==> config.mk <==
export PLATFORM = asap7
export DESIGN_NAME = dmem_port_arbiter
export DESIGN_NICKNAME = d
export VERILOG_FILES = /design/src/rtl/dmem_port_arbiter.sv
export SDC_FILE = /design/constraint.sdc
export NUM_CORES = 1
export LEC_CHECK = 0
export ABC_AREA = 1
export ABC_CLOCK_PERIOD_IN_PS = 370
export BUFFER_PORTS_ARGS = -buffer_cell BUFx2_ASAP7_75t_R
export CAP_MARGIN = 20
export CORE_MARGIN = 3
export CORE_UTILIZATION = 35
export CORNER = TC
export DETAILED_ROUTE_END_ITERATION = 8
export PLACE_DENSITY = 0.86
export SETUP_SLACK_MARGIN = 15.0
export SYNTH_ARGS = -nofsm -noshare
export SYNTH_HDL_FRONTEND = slang
export SYNTH_SLANG_ARGS = --single-unit
==> constraint.sdc <==
# times in ps, capacitances in fF
create_clock -name clk -period 370 [get_ports clk]
set_input_delay 37 -clock clk [delete_from_list [all_inputs] [get_ports clk]]
set_output_delay 37 -clock clk [all_outputs]
set_load 3 [all_outputs]
==> src/rtl/dmem_port_arbiter.sv <==
// Two-requester arbiter (0 = memory read, 1 = write-back) in front of a single data-memory port.
// Define DMEM_ARB_WRITE_PRIORITY_EN to make requester 1 win every tie instead of round-robin.
module dmem_port_arbiter (
  input  logic         clk,
  input  logic         reset,
  input  logic         flush,
  input  logic [1:0]   req_valid,
  output logic [1:0]   req_ready,
  input  logic [63:0]  req_address,
  input  logic [1:0]   req_wr_en,
  input  logic [127:0] req_wr_data,
  input  logic [7:0]   req_wr_size,
  output logic [1:0]   rsp_valid,
  input  logic [1:0]   rsp_ready,
  output logic [63:0]  rsp_read_data,
  output logic         dmem_valid,
  input  logic         dmem_ready,
  output logic [31:0]  dmem_address,
  output logic         dmem_wr_en,
  output logic [63:0]  dmem_wr_data,
  output logic [3:0]   dmem_wr_size,
  input  logic         dmem_dp_valid,
  output logic         dmem_dp_ready,
  input  logic [63:0]  dmem_dp_read_data
);

  typedef enum logic [1:0] {IDLE, ADDR, DATA, DRAIN} state_t;

  state_t      r_state;
  state_t      w_nextState;
  logic        r_owner;
  logic        r_lastGrant;
  logic        w_winner;
  logic        w_grantDone;
  logic [31:0] w_selAddr;
  logic        w_selWrEn;
  logic [63:0] w_selWrData;
  logic [3:0]  w_selWrSize;

  assign w_selAddr   = r_owner ? req_address[63:32]  : req_address[31:0];
  assign w_selWrEn   = r_owner ? req_wr_en[1]        : req_wr_en[0];
  assign w_selWrData = r_owner ? req_wr_data[127:64] : req_wr_data[63:0];
  assign w_selWrSize = r_owner ? req_wr_size[7:4]    : req_wr_size[3:0];

`ifdef DMEM_ARB_WRITE_PRIORITY_EN
  assign w_winner = req_valid[1];
`else
  // A lone requester wins outright; a tie goes to whoever was not served last.
  assign w_winner = (req_valid == 2'b11) ? ~r_lastGrant : req_valid[1];
`endif

  always_ff @(posedge clk or negedge reset) begin
    if (!reset) begin
      r_state     <= IDLE;
      r_owner     <= 1'b0;
      r_lastGrant <= 1'b1;
    end else begin
      r_state <= w_nextState;
      if (r_state == IDLE && w_nextState == ADDR)
        r_owner <= w_winner;
      if (w_grantDone)
        r_lastGrant <= r_owner;
    end
  end

  always_comb begin
    w_nextState = r_state;
    w_grantDone = 1'b0;
    case (r_state)
      IDLE: begin
        if (|req_valid && !flush)
          w_nextState = ADDR;
      end
      ADDR: begin
        if (flush) begin
          w_nextState = IDLE;
        end else if (dmem_ready) begin
          if (w_selWrEn) begin
            w_nextState = IDLE;
            w_grantDone = 1'b1;
          end else begin
            w_nextState = DATA;
          end
        end
      end
      DATA: begin
        // A flush that coincides with the data handshake still lets the data through.
        if (dmem_dp_valid && rsp_ready[r_owner]) begin
          w_nextState = IDLE;
          w_grantDone = 1'b1;
        end else if (flush) begin
          w_nextState = DRAIN;
        end
      end
      DRAIN: begin
        if (dmem_dp_valid) begin
          w_nextState = IDLE;
          w_grantDone = 1'b1;
        end
      end
      default: w_nextState = IDLE;
    endcase
  end

  always_comb begin
    req_ready     = 2'b00;
    rsp_valid     = 2'b00;
    rsp_read_data = 64'd0;
    dmem_valid    = 1'b0;
    dmem_address  = 32'd0;
    dmem_wr_en    = 1'b0;
    dmem_wr_data  = 64'd0;
    dmem_wr_size  = 4'd0;
    dmem_dp_ready = 1'b0;
    case (r_state)
      ADDR: begin
        dmem_valid         = ~flush;
        dmem_address       = w_selAddr;
        dmem_wr_en         = w_selWrEn;
        dmem_wr_data       = w_selWrData;
        dmem_wr_size       = w_selWrSize;
        req_ready[r_owner] = ~flush & dmem_ready;
      end
      DATA: begin
        rsp_valid[r_owner] = dmem_dp_valid;
        dmem_dp_ready      = rsp_ready[r_owner];
        rsp_read_data      = dmem_dp_read_data;
      end
      DRAIN: begin
        // Swallow the orphaned read beat so the memory side is never left hanging.
        dmem_dp_ready = 1'b1;
      end
      default: ;
    endcase
  end

endmodule

==> asap7_excerpts/config.mk <==
# Excerpt of asap7/config.mk
# The design's config.mk overrides what is set with ?=.
export DONT_USE_CELLS          = *x1p*_ASAP7* *xp*_ASAP7*
export DONT_USE_CELLS          += SDF* ICG*
export IO_PLACER_H             ?= M4
export IO_PLACER_V             ?= M5
export PLACE_DENSITY ?= 0.60
export MIN_ROUTING_LAYER       ?= M2
export MIN_CLK_ROUTING_LAYER   ?= M4
export MAX_ROUTING_LAYER       ?= M7
==> asap7_excerpts/tech.lef <==
# Excerpt of asap7/lef/asap7_tech_1x_201209.lef
LAYER M1
  TYPE ROUTING ;
  DIRECTION VERTICAL ;
  PITCH 0.036 ;
  WIDTH 0.018 ;
END M1
LAYER M2
  TYPE ROUTING ;
  DIRECTION HORIZONTAL ;
  WIDTH 0.018 ;
  PITCH 0.045 0.036 ;
END M2
LAYER M3
  TYPE ROUTING ;
  DIRECTION VERTICAL ;
  PITCH 0.036 ;
  WIDTH 0.018 ;
END M3
LAYER M4
  TYPE ROUTING ;
  DIRECTION HORIZONTAL ;
  PITCH 0.048 ;
  WIDTH 0.024 ;
END M4
LAYER M5
  TYPE ROUTING ;
  DIRECTION VERTICAL ;
  PITCH 0.048 ;
  WIDTH 0.024 ;
END M5
LAYER M6
  TYPE ROUTING ;
  DIRECTION HORIZONTAL ;
  PITCH 0.064 ;
  WIDTH 0.032 ;
END M6
LAYER M7
  TYPE ROUTING ;
  DIRECTION VERTICAL ;
  PITCH 0.064 ;
  WIDTH 0.032 ;
  TYPE ROUTING ;
  DIRECTION VERTICAL ;
END M7
# Excerpt of asap7/lef/asap7sc7p5t_28_R_1x_220121a.lef
SITE asap7sc7p5t
  CLASS CORE ;
  SIZE 0.054 BY 0.270 ;
END asap7sc7p5t
==> asap7_excerpts/setRC.tcl <==
# Excerpt of asap7/setRC.tcl
# Resistance in kohm and capacitance in fF, per um of wire. Final timing uses extracted values instead.
set_layer_rc -layer M2 -resistance 4.62311E-02 -capacitance 1.84542E-01
set_layer_rc -layer M3 -resistance 3.63251E-02 -capacitance 1.53955E-01
set_layer_rc -layer M4 -resistance 2.03083E-02 -capacitance 1.89434E-01
set_layer_rc -layer M5 -resistance 1.93005E-02 -capacitance 1.71593E-01
set_layer_rc -layer M6 -resistance 1.18619E-02 -capacitance 1.76146E-01
set_layer_rc -layer M7 -resistance 1.25311E-02 -capacitance 1.47030E-01
set_wire_rc -signal -resistance 3.23151E-02 -capacitance 1.73323E-01
set_wire_rc -clock -resistance 5.13971E-02 -capacitance 1.44549E-01
==> asap7_excerpts/cells.lib <==
/* An excerpt, not the whole library; the values are those that the flow read. Cells: for some kinds
   of gate, the type with the most total area after synthesis (run 1). Some cells of the worst setup
   path after synthesis (run 1) are included. Some of that path's arcs have their delay table, in
   full. The other tables are samples, cut to their first index points. Units and nominal
   conditions, the same in each file, are given once. Other cells, attributes and tables are
   omitted. */
/* asap7/lib/NLDM/asap7sc7p5t_INVBUF_RVT_TT_nldm_220122.lib.gz */
library (asap7sc7p5t_INVBUF_RVT_TT_nldm_211120) {
  delay_model : table_lookup;
  capacitive_load_unit (1,ff);
  leakage_power_unit : "1pW";
  time_unit : "1ps";
  voltage_unit : "1V";
  input_threshold_pct_fall : 50;
  input_threshold_pct_rise : 50;
  nom_temperature : 25;
  nom_voltage : 0.7;
  output_threshold_pct_fall : 50;
  output_threshold_pct_rise : 50;
  slew_lower_threshold_pct_fall : 10;
  slew_lower_threshold_pct_rise : 10;
  slew_upper_threshold_pct_fall : 90;
  slew_upper_threshold_pct_rise : 90;
  operating_conditions (PVT_0P7V_25C) {
    process : 1;
    temperature : 25;
    voltage : 0.7;
  }
  lu_table_template (delay_template_7x7_x1) {
    variable_1 : input_net_transition;
    variable_2 : total_output_net_capacitance;
  }
  cell (BUFx12f_ASAP7_75t_R) {
    area : 0.26244;
    pin (Y) {
      direction : output;
      function : "A";
      timing () {
        related_pin : "A";
        timing_sense : positive_unate;
        timing_type : combinational;
        cell_rise (delay_template_7x7_x1) {
          index_1 ("5, 10, 20, 40, 80, 160, 320");
          index_2 ("5.76, 11.52, 23.04, 46.08, 92.16, 184.32, 368.64");
          values ( \
            "15.1862, 17.7752, 22.2719, 30.6077, 46.8387, 79.0733, 143.455", \
            "16.961, 19.547, 24.0485, 32.4115, 48.6556, 80.9249, 145.258", \
            "20.194, 22.7676, 27.2723, 35.6106, 51.8465, 84.1, 148.491", \
            "25.062, 27.7024, 32.2982, 40.6709, 56.8764, 89.1262, 153.534", \
            "31.7529, 34.5034, 39.1339, 47.5545, 63.868, 96.2138, 160.479", \
            "40.5799, 43.5814, 48.4611, 56.9025, 73.1442, 105.411, 169.9", \
            "51.7309, 55.1891, 60.4784, 69.1332, 85.4139, 117.54, 181.874" \
          );
        }
      }
    }
    pin (A) {
      direction : input;
      capacitance : 2.34288;
    }
  }
  cell (BUFx2_ASAP7_75t_R) {
    area : 0.0729;
    leakage_power () {
      value : 136.426;
    }
    pin (Y) {
      direction : output;
      function : "A";
    }
    pin (A) {
      direction : input;
      capacitance : 0.534279;
    }
  }
}
/* asap7/lib/NLDM/asap7sc7p5t_OA_RVT_TT_nldm_211120.lib.gz */
library (asap7sc7p5t_OA_RVT_TT_nldm_211120) {
  power_lut_template (power_template_7x7_x1) {
    variable_1 : input_transition_time;
    variable_2 : total_output_net_capacitance;
  }
  cell (OA21x2_ASAP7_75t_R) {
    area : 0.10206;
    leakage_power () {
      value : 177.822;
    }
    pin (Y) {
      direction : output;
      function : "(A1 * B) + (A2 * B)";
      internal_power () {
        related_pin : "B";
        when : "(!A1 * A2)";
        rise_power (power_template_7x7_x1) {
          index_1 ("5, 10, 20");
          index_2 ("1.44, 2.88, 5.76");
          values ( \
            "0.171632, 0.179926, 0.188341", \
            "0.167973, 0.176017, 0.184647", \
            "0.163838, 0.167562, 0.176935" \
          );
        }
      }
    }
    pin (A1) {
      direction : input;
      capacitance : 0.554684;
    }
    pin (A2) {
      direction : input;
      capacitance : 0.584891;
    }
    pin (B) {
      direction : input;
      capacitance : 0.572654;
    }
  }
}
/* asap7/lib/NLDM/asap7sc7p5t_SEQ_RVT_TT_nldm_220123.lib */
library (asap7sc7p5t_SEQ_RVT_TT_nldm_220123) {
  lu_table_template (delay_template_7x7) {
    variable_1 : input_net_transition;
    variable_2 : total_output_net_capacitance;
  }
  cell (DFFASRHQNx1_ASAP7_75t_R) {
    area : 0.37908;
    leakage_power () {
      value : 288.555;
    }
    pin (QN) {
      direction : output;
      function : "IQN";
      timing () {
        related_pin : "CLK";
        timing_sense : non_unate;
        timing_type : rising_edge;
        cell_fall (delay_template_7x7) {
          index_1 ("5, 10, 20, 40, 80, 160, 320");
          index_2 ("0.72, 1.44, 2.88, 5.76, 11.52, 23.04, 46.08");
          values ( \
            "52.3163, 58.133, 67.2161, 80.6453, 102.26, 141.037, 216.121", \
            "54.0278, 59.8579, 68.9454, 82.3745, 103.994, 142.767, 217.848", \
            "57.3852, 63.2169, 72.3062, 85.7377, 107.359, 146.133, 221.215", \
            "63.0432, 68.8819, 77.9739, 91.4094, 113.046, 151.79, 226.828", \
            "71.2421, 77.1001, 86.1947, 99.6339, 121.274, 160.028, 235.072", \
            "82.509, 88.3227, 97.4044, 110.844, 132.466, 171.227, 246.26", \
            "97.6352, 103.419, 112.47, 125.896, 147.549, 186.348, 261.403" \
          );
        }
      }
    }
    pin (CLK) {
      direction : input;
      capacitance : 0.462899;
    }
    pin (D) {
      direction : input;
      capacitance : 0.561679;
    }
    pin (RESETN) {
      direction : input;
      capacitance : 0.73979;
    }
    pin (SETN) {
      direction : input;
      capacitance : 1.07945;
    }
    ff (IQN,IQNN) {
      clear : "!SETN";
      clocked_on : "CLK";
      next_state : "!D";
      preset : "!RESETN";
    }
  }
}
/* asap7/lib/NLDM/asap7sc7p5t_SIMPLE_RVT_TT_nldm_211120.lib.gz */
library (asap7sc7p5t_SIMPLE_RVT_TT_nldm_211120) {
  lu_table_template (delay_template_7x7_x1) {
    variable_1 : input_net_transition;
    variable_2 : total_output_net_capacitance;
  }
  power_lut_template (power_template_7x7_x1) {
    variable_1 : input_transition_time;
    variable_2 : total_output_net_capacitance;
  }
  cell (AND3x1_ASAP7_75t_R) {
    area : 0.08748;
    leakage_power () {
      value : 100.76;
    }
    pin (Y) {
      direction : output;
      function : "(A * B * C)";
      internal_power () {
        related_pin : "C";
        rise_power (power_template_7x7_x1) {
          index_1 ("5, 10, 20");
          index_2 ("0.72, 1.44, 2.88");
          values ( \
            "0.0961498, 0.100344, 0.104852", \
            "0.092988, 0.09699, 0.101525", \
            "0.0883267, 0.0919577, 0.0942104" \
          );
        }
      }
    }
    pin (A) {
      direction : input;
      capacitance : 0.589755;
    }
    pin (B) {
      direction : input;
      capacitance : 0.553015;
    }
    pin (C) {
      direction : input;
      capacitance : 0.55229;
    }
  }
  cell (NAND2x1_ASAP7_75t_R) {
    area : 0.08748;
    leakage_power () {
      value : 91.2355;
    }
    pin (Y) {
      direction : output;
      function : "(!A) + (!B)";
    }
    pin (A) {
      direction : input;
      capacitance : 0.990183;
    }
    pin (B) {
      direction : input;
      capacitance : 0.990331;
    }
  }
  cell (NAND2x2_ASAP7_75t_R) {
    area : 0.1458;
    pin (Y) {
      direction : output;
      function : "(!A) + (!B)";
      timing () {
        related_pin : "B";
        timing_sense : negative_unate;
        timing_type : combinational;
        cell_fall (delay_template_7x7_x1) {
          index_1 ("5, 10, 20, 40, 80, 160, 320");
          index_2 ("1.44, 2.88, 5.76, 11.52, 23.04, 46.08, 92.16");
          values ( \
            "6.6907, 8.81824, 12.998, 21.2762, 37.8452, 70.8431, 136.907", \
            "8.28015, 10.4692, 14.6821, 22.9604, 39.4887, 72.4821, 138.552", \
            "10.3667, 13.2746, 17.8812, 26.0806, 42.7069, 75.7396, 141.691", \
            "13.0418, 17.0663, 23.338, 32.9277, 49.4609, 82.2981, 148.243", \
            "16.1875, 21.5632, 30.1308, 43.3229, 62.8955, 95.7651, 161.889", \
            "19.5109, 26.8865, 38.7054, 56.6255, 83.0097, 122.877, 189.065", \
            "21.7025, 32.0302, 47.9906, 72.6383, 109.152, 162.403, 242.43" \
          );
        }
      }
    }
    pin (A) {
      direction : input;
      capacitance : 1.92205;
    }
    pin (B) {
      direction : input;
      capacitance : 2.03952;
    }
  }
}
# Yosys cells after proc, flatten, opt, wreduce, memory -nomap -nowiden
# Cells that the tools add are included.
# totals
regBits	4
input_bits	275
out_inout_bits	171
elab_cells	54
# op_classes
n_lt_le_gt_ge	2
eq_ne	5
muxes	32
n_bitwise	5
n_reduce_logical	7
# ops
op	n
64-bit two-way mux	3
32-bit two-way mux	2
2-bit two-way mux	9
1-bit two-way mux	12
4-bit two-way mux	2
2-bit case mux with 4 select lines	1
2-bit equality test, second input constant	3
2-bit AND	2
2-bit by 1-bit equality test with 1-bit output, second input constant	2
1-bit logical AND	4
1-bit case mux with 3 select lines	1
2-bit zero test	1
1-bit by 2-bit < comparator with 1-bit output, second input constant	1
1-bit NOT	2
1-bit case mux with 2 select lines	1
2-bit OR reduction	1
1-bit AND	1
1-bit demux with 1-bit select	1
1-bit >= comparator, second input constant	1
1-bit zero test	1

# Longest topological paths before layout
# Gate-level depths: netlist (run 1).
# depth
ltp_word	7
ltp_mapped	7
ltp_nobuf	7

# Worst setup path after synthesis (run 1)
# No wires, ideal clock.
# synth_path
path_type	reg2out
from	register r_state[0]
to	output dmem_address[0]
t_arrival_ps	203.9
t_required_ps	333.0
slack_ps	129.1
path_stages_with_launch	8
path_buffers	2
path_cell_list	DFFASRHQNx1 INVx2 NAND2x2 INVx3 BUFx12f BUFx6f OA21x2 OA21x2
# synth_via
elab_chain_cells	2
# synth_rtl
item	line	rtl
from (decl)	29	state_t r_state;
from (signal assigned)	58	r_state <= w_nextState;
2-bit by 1-bit equality test with 1-bit output	115	case (r_state)
32-bit two-way mux	115	
to (decl)	18	output logic [31:0] dmem_address,
# Every way passes these cells.

# Worst setup path after layout (run 1)
# layout_path
from	register r_state[0]
to	output dmem_address[12]
# Same word-level chain as after synthesis.

# Cells and area after synthesis (run 1), for the excerpt's cell types
# synth_cells_by_type
lib_cell	n	total_area_um2
OA21x2	202	20.616
AND3x1	66	5.774
BUFx2	29	2.114
DFFASRHQNx1	4	1.516
NAND2x1	9	0.787
BUFx12f	1	0.262
NAND2x2	1	0.146
other types (15)	60	5.672
all cells	372	36.887

# Cell delays on the worst setup path before layout (run 1)
# No wires, ideal clock.
# synth_path_start
path_type	reg2out
launch_clk_at_ps	0.0
# synth_arcs
lib_cell	arc	edge_in_out	in_slew_ps	load_fF	arc_delay_ps
DFFASRHQNx1	CLK -> QN	rise -> fall	0.0	3.20	67.0
INVx2	A -> Y	fall -> rise	40.2	3.06	20.6
NAND2x2	B -> Y	rise -> fall	23.6	3.78	15.5
INVx3	A -> Y	fall -> rise	18.6	2.88	12.2
BUFx12f	A -> Y	rise -> rise	13.5	11.39	20.6
BUFx6f	A -> Y	rise -> rise	13.9	5.73	20.1
OA21x2	B -> Y	rise -> rise	12.8	0.57	21.4
OA21x2	B -> Y	rise -> rise	8.9	3.00	26.6
# synth_path_end
t_arrival_ps	203.9
t_required_ps	333.0
slack_ps	129.1

==> impl_metrics.tcl, run 1 <==
set metrics [dict create \
    status "finished, final reports clean" \
    cp_slowest_cell "DFFASRHQNx1" \
    syn_avg_cell_area_um2 0.09916 \
    slew_viol_final 0 \
    post_drt_via_cell_ratio 6.664 \
    path_max_fanout 25 \
    setup_ws_ps 36.18 \
    yosys-top-cells-area "OA21x2 (56%), AND3x1 (16%), BUFx2 (5.7%)" \
    seqCellArea_um2 1.516 \
    post-route-period-util 0.9022 \
    htree_levels 1 \
    area_growth_pct 85.69 \
    grt_pass1_vias 5362 \
    place_worst_setup_slack_ps 78.87 \
    gr-usage-all-layers 0.1264 \
    clock_skew_ps 1.486 \
    die-area_um2 264.6 \
    wl_per_cell_um 3.485 \
    die_x_um 16.27 \
    wl_m4_um 832 \
    p_leak_nw 72.06 \
    crit_family "buffers and inverters" \
    wl_um 2990 \
    ff2ff_path_depth 6 \
    hold_path_class "input pin to async pin" \
    synth.distinct_cells 22 \
    grt_max_degree 108 \
    max-cap-violations 0 \
    io_pins 446 \
    clock_path_buffers 2 \
    worst_skew_pair.late_latency_ps 35 \
    fin_crit_ps 333.8 \
    crit_start "r_state[0]$_DFF_PN0_" \
    syn_area_um2 36.89 \
    first_pass_iters 4 \
    start_util 0.3618 \
    crit_chain "INVx2 > NAND2x2 > INVx3 > BUFx3 > OA21x2 > OA21x2 > BUFx2" \
    synth_ff_type "DFFASRHQNx1" \
    max-vdd-ir-drop_mv 6.026 \
    drt_iter0_drc 259 \
    rsz0062_at_grt "false" \
    reg2reg_setup_slack_ps 107 \
    endpoint_kind "primary output" \
    crit_top_cell "OA21x2" \
    power_density_nw_per_um2 17160 \
    final_hold_viol_count 0 \
    num_vias 5718 \
    path_depth 7 \
    drive_gt1_frac 0.8584 \
    yosys.area.top_type "OA21x2" \
    clock-sinks 4 \
    synth-seq-cells 4 \
    gp_congestion 0.5787 \
    ys_warn_count 1 \
    grt_pass1_wl_um 3909 \
    yosysSeqAreaShare 0.04111 \
    cp.required_ps 333 \
    io_buffers 445 \
    num_rows 37 \
    startpoint_type "flip-flop" \
    yosysMostFrequentCell "OA21x2" \
    n_antenna_cell 0 \
    hpwlAfterDp_um 2710 \
    grt_overflow_total 0 \
    clk_pin_slew_ps 10 \
    max_slew.worst_pin.slew_ps 153.9 \
    cp_slowest_stage_delay_ps 63 \
    wl_m3_um 1049 \
    cts_tree "built" \
    nFillCells 573 \
    drc 0 \
    core_area_um2 102.0 \
    ant_nets 0 \
    synth_cells 372 \
    setup_viol 0 \
    yosysTopAreaCellShare 0.5589 \
    crit_type "flip-flop to primary output" \
    cts_made_buffers 3 \
    die_h_um 16.27 \
    nNetsFinal 1061 \
    reg2reg_from "r_state[0]$_DFF_PN0_" \
    dr.max_layer_used "M5" \
    slew-limit-headroom 0.5190 \
    m2_length_um 649 \
    tns_ps 0 \
    synth_common_cells "OA21x2 (202), AND3x1 (66), BUFx2 (29), BUFx6f (11), INVx1 (11)" \
    multi_input_area_um2 30.02 \
    path_buf_inv 4 \
    cts_root_buf "BUFx2" \
    arrival_ps 297 \
    async_flop_share 1.000 \
    fmax_mhz 2996 \
]
final cells by class:
type / instances / share of cell area
Clock buffer: 3 / 0.003193
Inverter: 14 / 0.01022
Multi-Input combinational cell: 304 / 0.4383
Sequential cell: 4 / 0.02214
Tap cell: 74 / 0.03150
Tie cell: 4 / 0.002554
Timing Repair Buffer: 455 / 0.4921
through the flow:
step	area, um2	hold WS (ps)	total power, mW	std cells	utilization
after CTS	68.44	10.36	1.186	858	0.6712
after detailed placement	68.15	32.89	1.169	854	0.6684
after global placement	68.15	32.65	1.156	854	0.6684
final	68.50	10.34	1.175	858	0.6718
after global routing	68.50	9.830	1.227	858	0.6718
after floorplan	37.02	10.33	0.9154	375	-
path summary, 6_finish.rpt:
kind                                           end
setup / recovery                  dmem_address[12]
hold / removal                r_state[0]$_DFF_PN0_
setup reg to reg           r_lastGrant$_DFFE_PN1P_
hold reg to reg            r_lastGrant$_DFFE_PN1P_
max in group asynchronous  r_lastGrant$_DFFE_PN1P_
min in group clk              r_state[0]$_DFF_PN0_
where the power goes:
group / switching, mW / total (mW) / internal, mW
logic: 0.593 / 1.14 / 0.543
clock network: 0.00522 / 0.0134 / 0.00814
registers: 0.00518 / 0.0255 / 0.0203
metal layers:
layer	vias up	global-route usage
M1	2153	-
M3	626	0.1968
M6	0	0
M7	-	0
M2	2712	0.1638
M5	0	0.1087
M4	227	0.1757
sequential cells by signal (all words and copies together) (netlist names):
register     cells
r_state          2
r_lastGrant      1
r_owner          1
kinds of logic after synthesis:
kind of cell / after synthesis / share of synthesized area
compound gates: 211 / 0.5881
flops: 4 / 0.04111
buf+inv: 63 / 0.1455
other cells: 1 / 0.001186
simple gates: 93 / 0.2241
placed cells by master, fill, tap and decap left out, types with 3 or more instances in the layout:
cell type,instances
AND2x2,6
AND3x1,66
BUFx2,449
BUFx3,3
BUFx6f,5
DFFASRHQNx1,4
INVx1,10
NAND2x1,8
NOR2x1,8
OA21x2,202
OAI21x1,4
TIEHIx1,4
what timing repair did:
action                                  CTS  global route
endpoints found under the hold margin     4             0
endpoints found under the setup margin    0             1
resized for setup                         0             1
hold buffers                              1             0
setup buffers                             0             0
(Power assumes the default switching activity.)
==> inputs of run 2 (changes only) <==
--- a/config.mk
+++ b/config.mk
@@ -13,6 +13,7 @@
 export CORE_UTILIZATION = 35
 export CORNER = TC
 export DETAILED_ROUTE_END_ITERATION = 8
+export MAX_ROUTING_LAYER = M5
 export PLACE_DENSITY = 0.86
 export SETUP_SLACK_MARGIN = 15.0
 export SYNTH_ARGS = -nofsm -noshare
==> impl_metrics.tcl, run 2 (same netlist as run 1, synthesis figures left out) <==
set metrics [dict create \
    status "finished, final reports clean" \
    reg_top3 "r_state: 2 flops, r_lastGrant: 1 flops, r_owner: 1 flops" \
    gr-usage-all-layers 0.1635 \
    first_pass_iters 4 \
    nFillCells 574 \
    max-vdd-ir-drop_mv 5.619 \
    startpoint_type "flip-flop" \
    ff2ff_path_depth 7 \
    grt_pass1_wl_um 3914 \
    start_util 0.3618 \
    reg2reg_setup_slack_ps 63 \
    cp.required_ps 333 \
    placed_cells 854 \
    grt_overflow_total 0 \
    n_antenna_cell 0 \
    final_hold_viol_count 0 \
    clk_pin_slew_ps 10 \
    num_vias 5816 \
    rsz0062_at_grt "false" \
    clock_path_buffers 2 \
    fmax_mhz 2810 \
    drive_gt1_frac 0.8571 \
    worst_skew_pair.late_latency_ps 34 \
    path_max_fanout 107 \
    slew_viol_final 0 \
    drc 0 \
    slew-limit-headroom 0.4282 \
    clock_skew_ps 1.412 \
    ant_nets 0 \
    die_h_um 16.27 \
    worstReg2RegEnd "r_lastGrant$_DFFE_PN1P_" \
    cts_setup_buffers 0 \
    die_x_um 16.27 \
    cts_made_buffers 3 \
    reg2reg_from "r_owner$_DFFE_PN0P_" \
    htree_levels 1 \
    tns_ps 0 \
    io_buffers 445 \
    cts_root_buf "BUFx2" \
    nNetsFinal 1061 \
    max-cap-violations 0 \
    cts_tree "built" \
    post-route-period-util 0.9617 \
    grt_max_degree 108 \
    top_register "r_state" \
    power_density_nw_per_um2 17180 \
    gp_congestion 0.6437 \
    fin_crit_ps 355.8 \
    clock-sinks 4 \
    drt_iter0_drc 214 \
    stdcell_count 858 \
    crit_type "flip-flop to primary output" \
    num_rows 37 \
    largest_reg_flops 2 \
    wl_um 2994 \
    setup_viol 0 \
    layout_common_cells "BUFx2 (449), OA21x2 (202), AND3x1 (66)" \
    p_leak_nw 72.01 \
    die-area_um2 264.6 \
    wl_per_cell_um 3.490 \
    post_cts_resize_count 0 \
    multi_input_area_um2 29.96 \
    mostFrequentLayoutCell "BUFx2" \
    post_drt_via_cell_ratio 6.779 \
    endpoint_kind "primary output" \
    holdBufCountCts 1 \
    core_area_um2 102.0 \
    seqCellArea_um2 1.516 \
    hpwlAfterDp_um 2722 \
    hold_path_class "input pin to async pin" \
    grt_pass1_vias 5234 \
    io_pins 446 \
    area_growth_pct 85.54 \
    max_slew.worst_pin.slew_ps 183.0 \
    arrival_ps 319 \
]
## run 2: changes by cell type in the layout (fill, tap and decap cells not counted)
cell	before	now
NAND2x2	2	1
NAND2x1	8	9
## run 2: metal layers
metal  up-vias  track usage  routed length (um)
M1        2153            -                   -
M2        2787       0.1972                 797
M3         658       0.2232                1161
M4         218       0.1345                 690
M5           0      0.07350                 344
M6           0            -                   0
M7           -            -                   0
## run 2: worst max-delay path by stage
stage	startpoint	endpoint	slack, ps	depth (start not counted)
finish	r_owner$_DFFE_PN0P_	dmem_wr_en	14	5
global route	r_state[0]$_DFF_PN0_	dmem_wr_data[57]	26	7
CTS	r_state[0]$_DFF_PN0_	dmem_address[18]	40	7
detailed placement	r_state[0]$_DFF_PN0_	dmem_address[18]	78	7
global placement	r_state[0]$_DFF_PN0_	dmem_address[18]	82	7
floorplan	r_state[0]$_DFF_PN0_	dmem_address[0]	129	7
## run 2: stage by stage
| step | utilization | power, mW | setup WS, ps | hold slack, ps | instance area (um2) |
|---|---|---|---|---|---|
| finish | 0.6712 | 1.176 | 14.19 | 11.48 | 68.44 |
| global route | 0.6712 | 1.224 | 26.15 | 11.69 | 68.44 |
| floorplan | - | 0.9154 | 129.1 | 10.33 | 37.02 |
| detailed placement | 0.6684 | 1.169 | 77.72 | 32.85 | 68.15 |
| CTS | 0.6712 | 1.185 | 39.66 | 11.92 | 68.44 |
| global placement | 0.6684 | 1.157 | 82.15 | 32.66 | 68.15 |
## run 2: where the power goes
part / internal, mW / total [mW] / switching (mW)
Clock: 0.00813 / 0.0130 / 0.00490
Sequential: 0.0203 / 0.0254 / 0.00513
Combinational: 0.543 / 1.14 / 0.594
## run 2: critical path, stage by stage (launching register included)
cell and delay (ps):
DFFASRHQNx1 70, BUFx10 42, NAND2x1 46, OAI21x1 27, AND2x2 30, BUFx2 24
## run 2: final cells by class
cell class / count / area share
Timing Repair Buffer: 455 / 0.4925
Tap cell: 74 / 0.03153
Inverter: 14 / 0.01023
Multi-Input combinational cell: 304 / 0.4378
Tie cell: 4 / 0.002556
Clock buffer: 3 / 0.003196
Sequential cell: 4 / 0.02216
==> inputs of run 3 (changes only) <==
--- a/config.mk
+++ b/config.mk
@@ -9,12 +9,14 @@
 export ABC_CLOCK_PERIOD_IN_PS = 370
 export BUFFER_PORTS_ARGS = -buffer_cell BUFx2_ASAP7_75t_R
 export CAP_MARGIN = 20
-export CORE_MARGIN = 3
-export CORE_UTILIZATION = 35
+export CORE_AREA = 1 1 14.2 14.4
 export CORNER = TC
+export CTS_CLUSTER_SIZE = 8
 export DETAILED_ROUTE_END_ITERATION = 8
+export DIE_AREA = 0 0 15.2 15.4
 export MAX_ROUTING_LAYER = M5
-export PLACE_DENSITY = 0.86
+export PLACE_DENSITY = 0.56
+export REMOVE_ABC_BUFFERS = 1
 export SETUP_SLACK_MARGIN = 15.0
 export SYNTH_ARGS = -nofsm -noshare
 export SYNTH_HDL_FRONTEND = slang
==> impl_metrics.tcl, run 3 (same netlist as run 1, synthesis figures left out) <==
set metrics [dict create \
    status "finished with violations" \
    violations "negative setup slack" \
    hpwlAfterDp_um 1782 \
    path_buf_inv 2 \
    htree_levels 1 \
    fin_crit_ps 431.1 \
    path_max_fanout 107 \
    setup_ws_ps -61.08 \
    setup_viol 42 \
    nNetsFinal 1062 \
    dpl_cell_area_um2 69.05 \
    startpoint_type "flip-flop" \
    clock_skew_ps 1.054 \
    crit_family "simple AND/OR/NAND/NOR gates" \
    tns_ps -484.8 \
    cp.required_ps 333 \
    crit_chain "BUFx10 > NAND2x1 > OAI21x1 > AND2x2 > BUFx2" \
    placed_cells 879 \
    slew_viol_final 0 \
    reg_top3 "r_state: 2 flops, r_lastGrant: 1 flops, r_owner: 1 flops" \
    stdcell_count 883 \
    gp_congestion 0.6780 \
    place_worst_setup_slack_ps 76.80 \
    core_area_um2 173.6 \
    clock_path_buffers 2 \
    num_rows 49 \
    clock-sinks 4 \
    fin_hold_ws_ps 0.3718 \
    die-area_um2 234.1 \
    largest_reg_flops 2 \
    drive_gt1_frac 0.8573 \
    area_growth_pct 88.26 \
    io_buffers 445 \
    post-route-period-util 1.165 \
    rsz0062_at_grt "false" \
    fin_util 0.4000 \
    nFillCells 947 \
    hold_path_class "input pin to async pin" \
    reg2reg_setup_slack_ps -2 \
    design_area_um2 69.44 \
    grt_pass1_vias 5407 \
    grt_overflow_total 0 \
    grt_max_degree 108 \
    drt_iter0_drc 107 \
    post_drt_via_cell_ratio 6.302 \
    layout_common_cells "BUFx2 (446), OA21x2 (202), AND3x1 (66)" \
    fmax_mhz 2320 \
    endpoint_kind "primary output" \
    first_pass_iters 4 \
    p_leak_nw 72.59 \
    cp_slowest_cell "DFFASRHQNx1" \
    grt_pass1_wl_um 2960 \
    max-cap-violations 0 \
    cts_tree "built" \
    gr-usage-all-layers 0.1295 \
    slew-limit-headroom 0.08134 \
    multi_input_area_um2 29.96 \
    arrival_ps 394 \
    seqCellArea_um2 1.516 \
    wl_per_cell_um 2.347 \
    start_util 0.2125 \
    die_x_um 15.20 \
    total_power_mw 1.177 \
    max-vdd-ir-drop_mv 4.199 \
    cp_slowest_stage_delay_ps 70 \
    cts_root_buf "BUFx4" \
    die_h_um 15.40 \
    power_density_nw_per_um2 16950 \
    mostFrequentLayoutCell "BUFx2" \
    crit_type "flip-flop to primary output" \
    num_vias 5565 \
    worst_skew_pair.late_latency_ps 44 \
    n_antenna_cell 0 \
    drc 0 \
    top_register "r_state" \
    final_hold_viol_count 0 \
    max_slew.worst_pin.slew_ps 294.0 \
    clk_pin_slew_ps 10 \
    ant_nets 0 \
    cts_made_buffers 3 \
    wl_um 2072 \
    io_pins 446 \
]
run 3: changes by cell type in the layout (fill, tap and decap cells not counted), sizes merged:
cell	delta
BUF	+1
run 3: worst paths after layout:
check	start	endpoint	cells after the start
min	reset	r_owner$_DFFE_PN0P_	2
max reg2reg	r_owner$_DFFE_PN0P_	r_lastGrant$_DFFE_PN1P_	7
max in group asynchronous	reset	r_lastGrant$_DFFE_PN1P_	2
min reg2reg	r_lastGrant$_DFFE_PN1P_	r_lastGrant$_DFFE_PN1P_	3
min in group clk	dmem_ready	r_state[0]$_DFF_PN0_	4
max	r_owner$_DFFE_PN0P_	dmem_wr_en	5
run 3: layout make-up:
| type | count | area share |
|---|---|---|
| multi-input cells | 304 | 0.4315 |
| inverters | 14 | 0.01029 |
| repair buffers | 456 | 0.4883 |
| well taps | 98 | 0.04115 |
| clock buffers | 3 | 0.004409 |
| flip-flops and latches | 4 | 0.02183 |
| tie cells | 4 | 0.002519 |
run 3: timing repair:
action / 4_1_cts / 5_1_grt
endpoints found under the hold margin: 4 / 0
setup buffers: 0 / 0
endpoints found under the setup margin: 0 / 14
resized for setup: 0 / 1
hold buffers: 1 / 0
run 3: per-layer routing:
metal  global-route usage  wire length, um
M7                      -                0
M6                      -                0
M5                0.06748              239
M4                0.08432              448
M3                 0.1555              741
M2                 0.1944              642
run 3: power by group:
part           internal, mW  switching [mW]
combinational         0.549           0.583
clock                0.0144         0.00519
sequential           0.0203         0.00495
total                 0.584           0.593
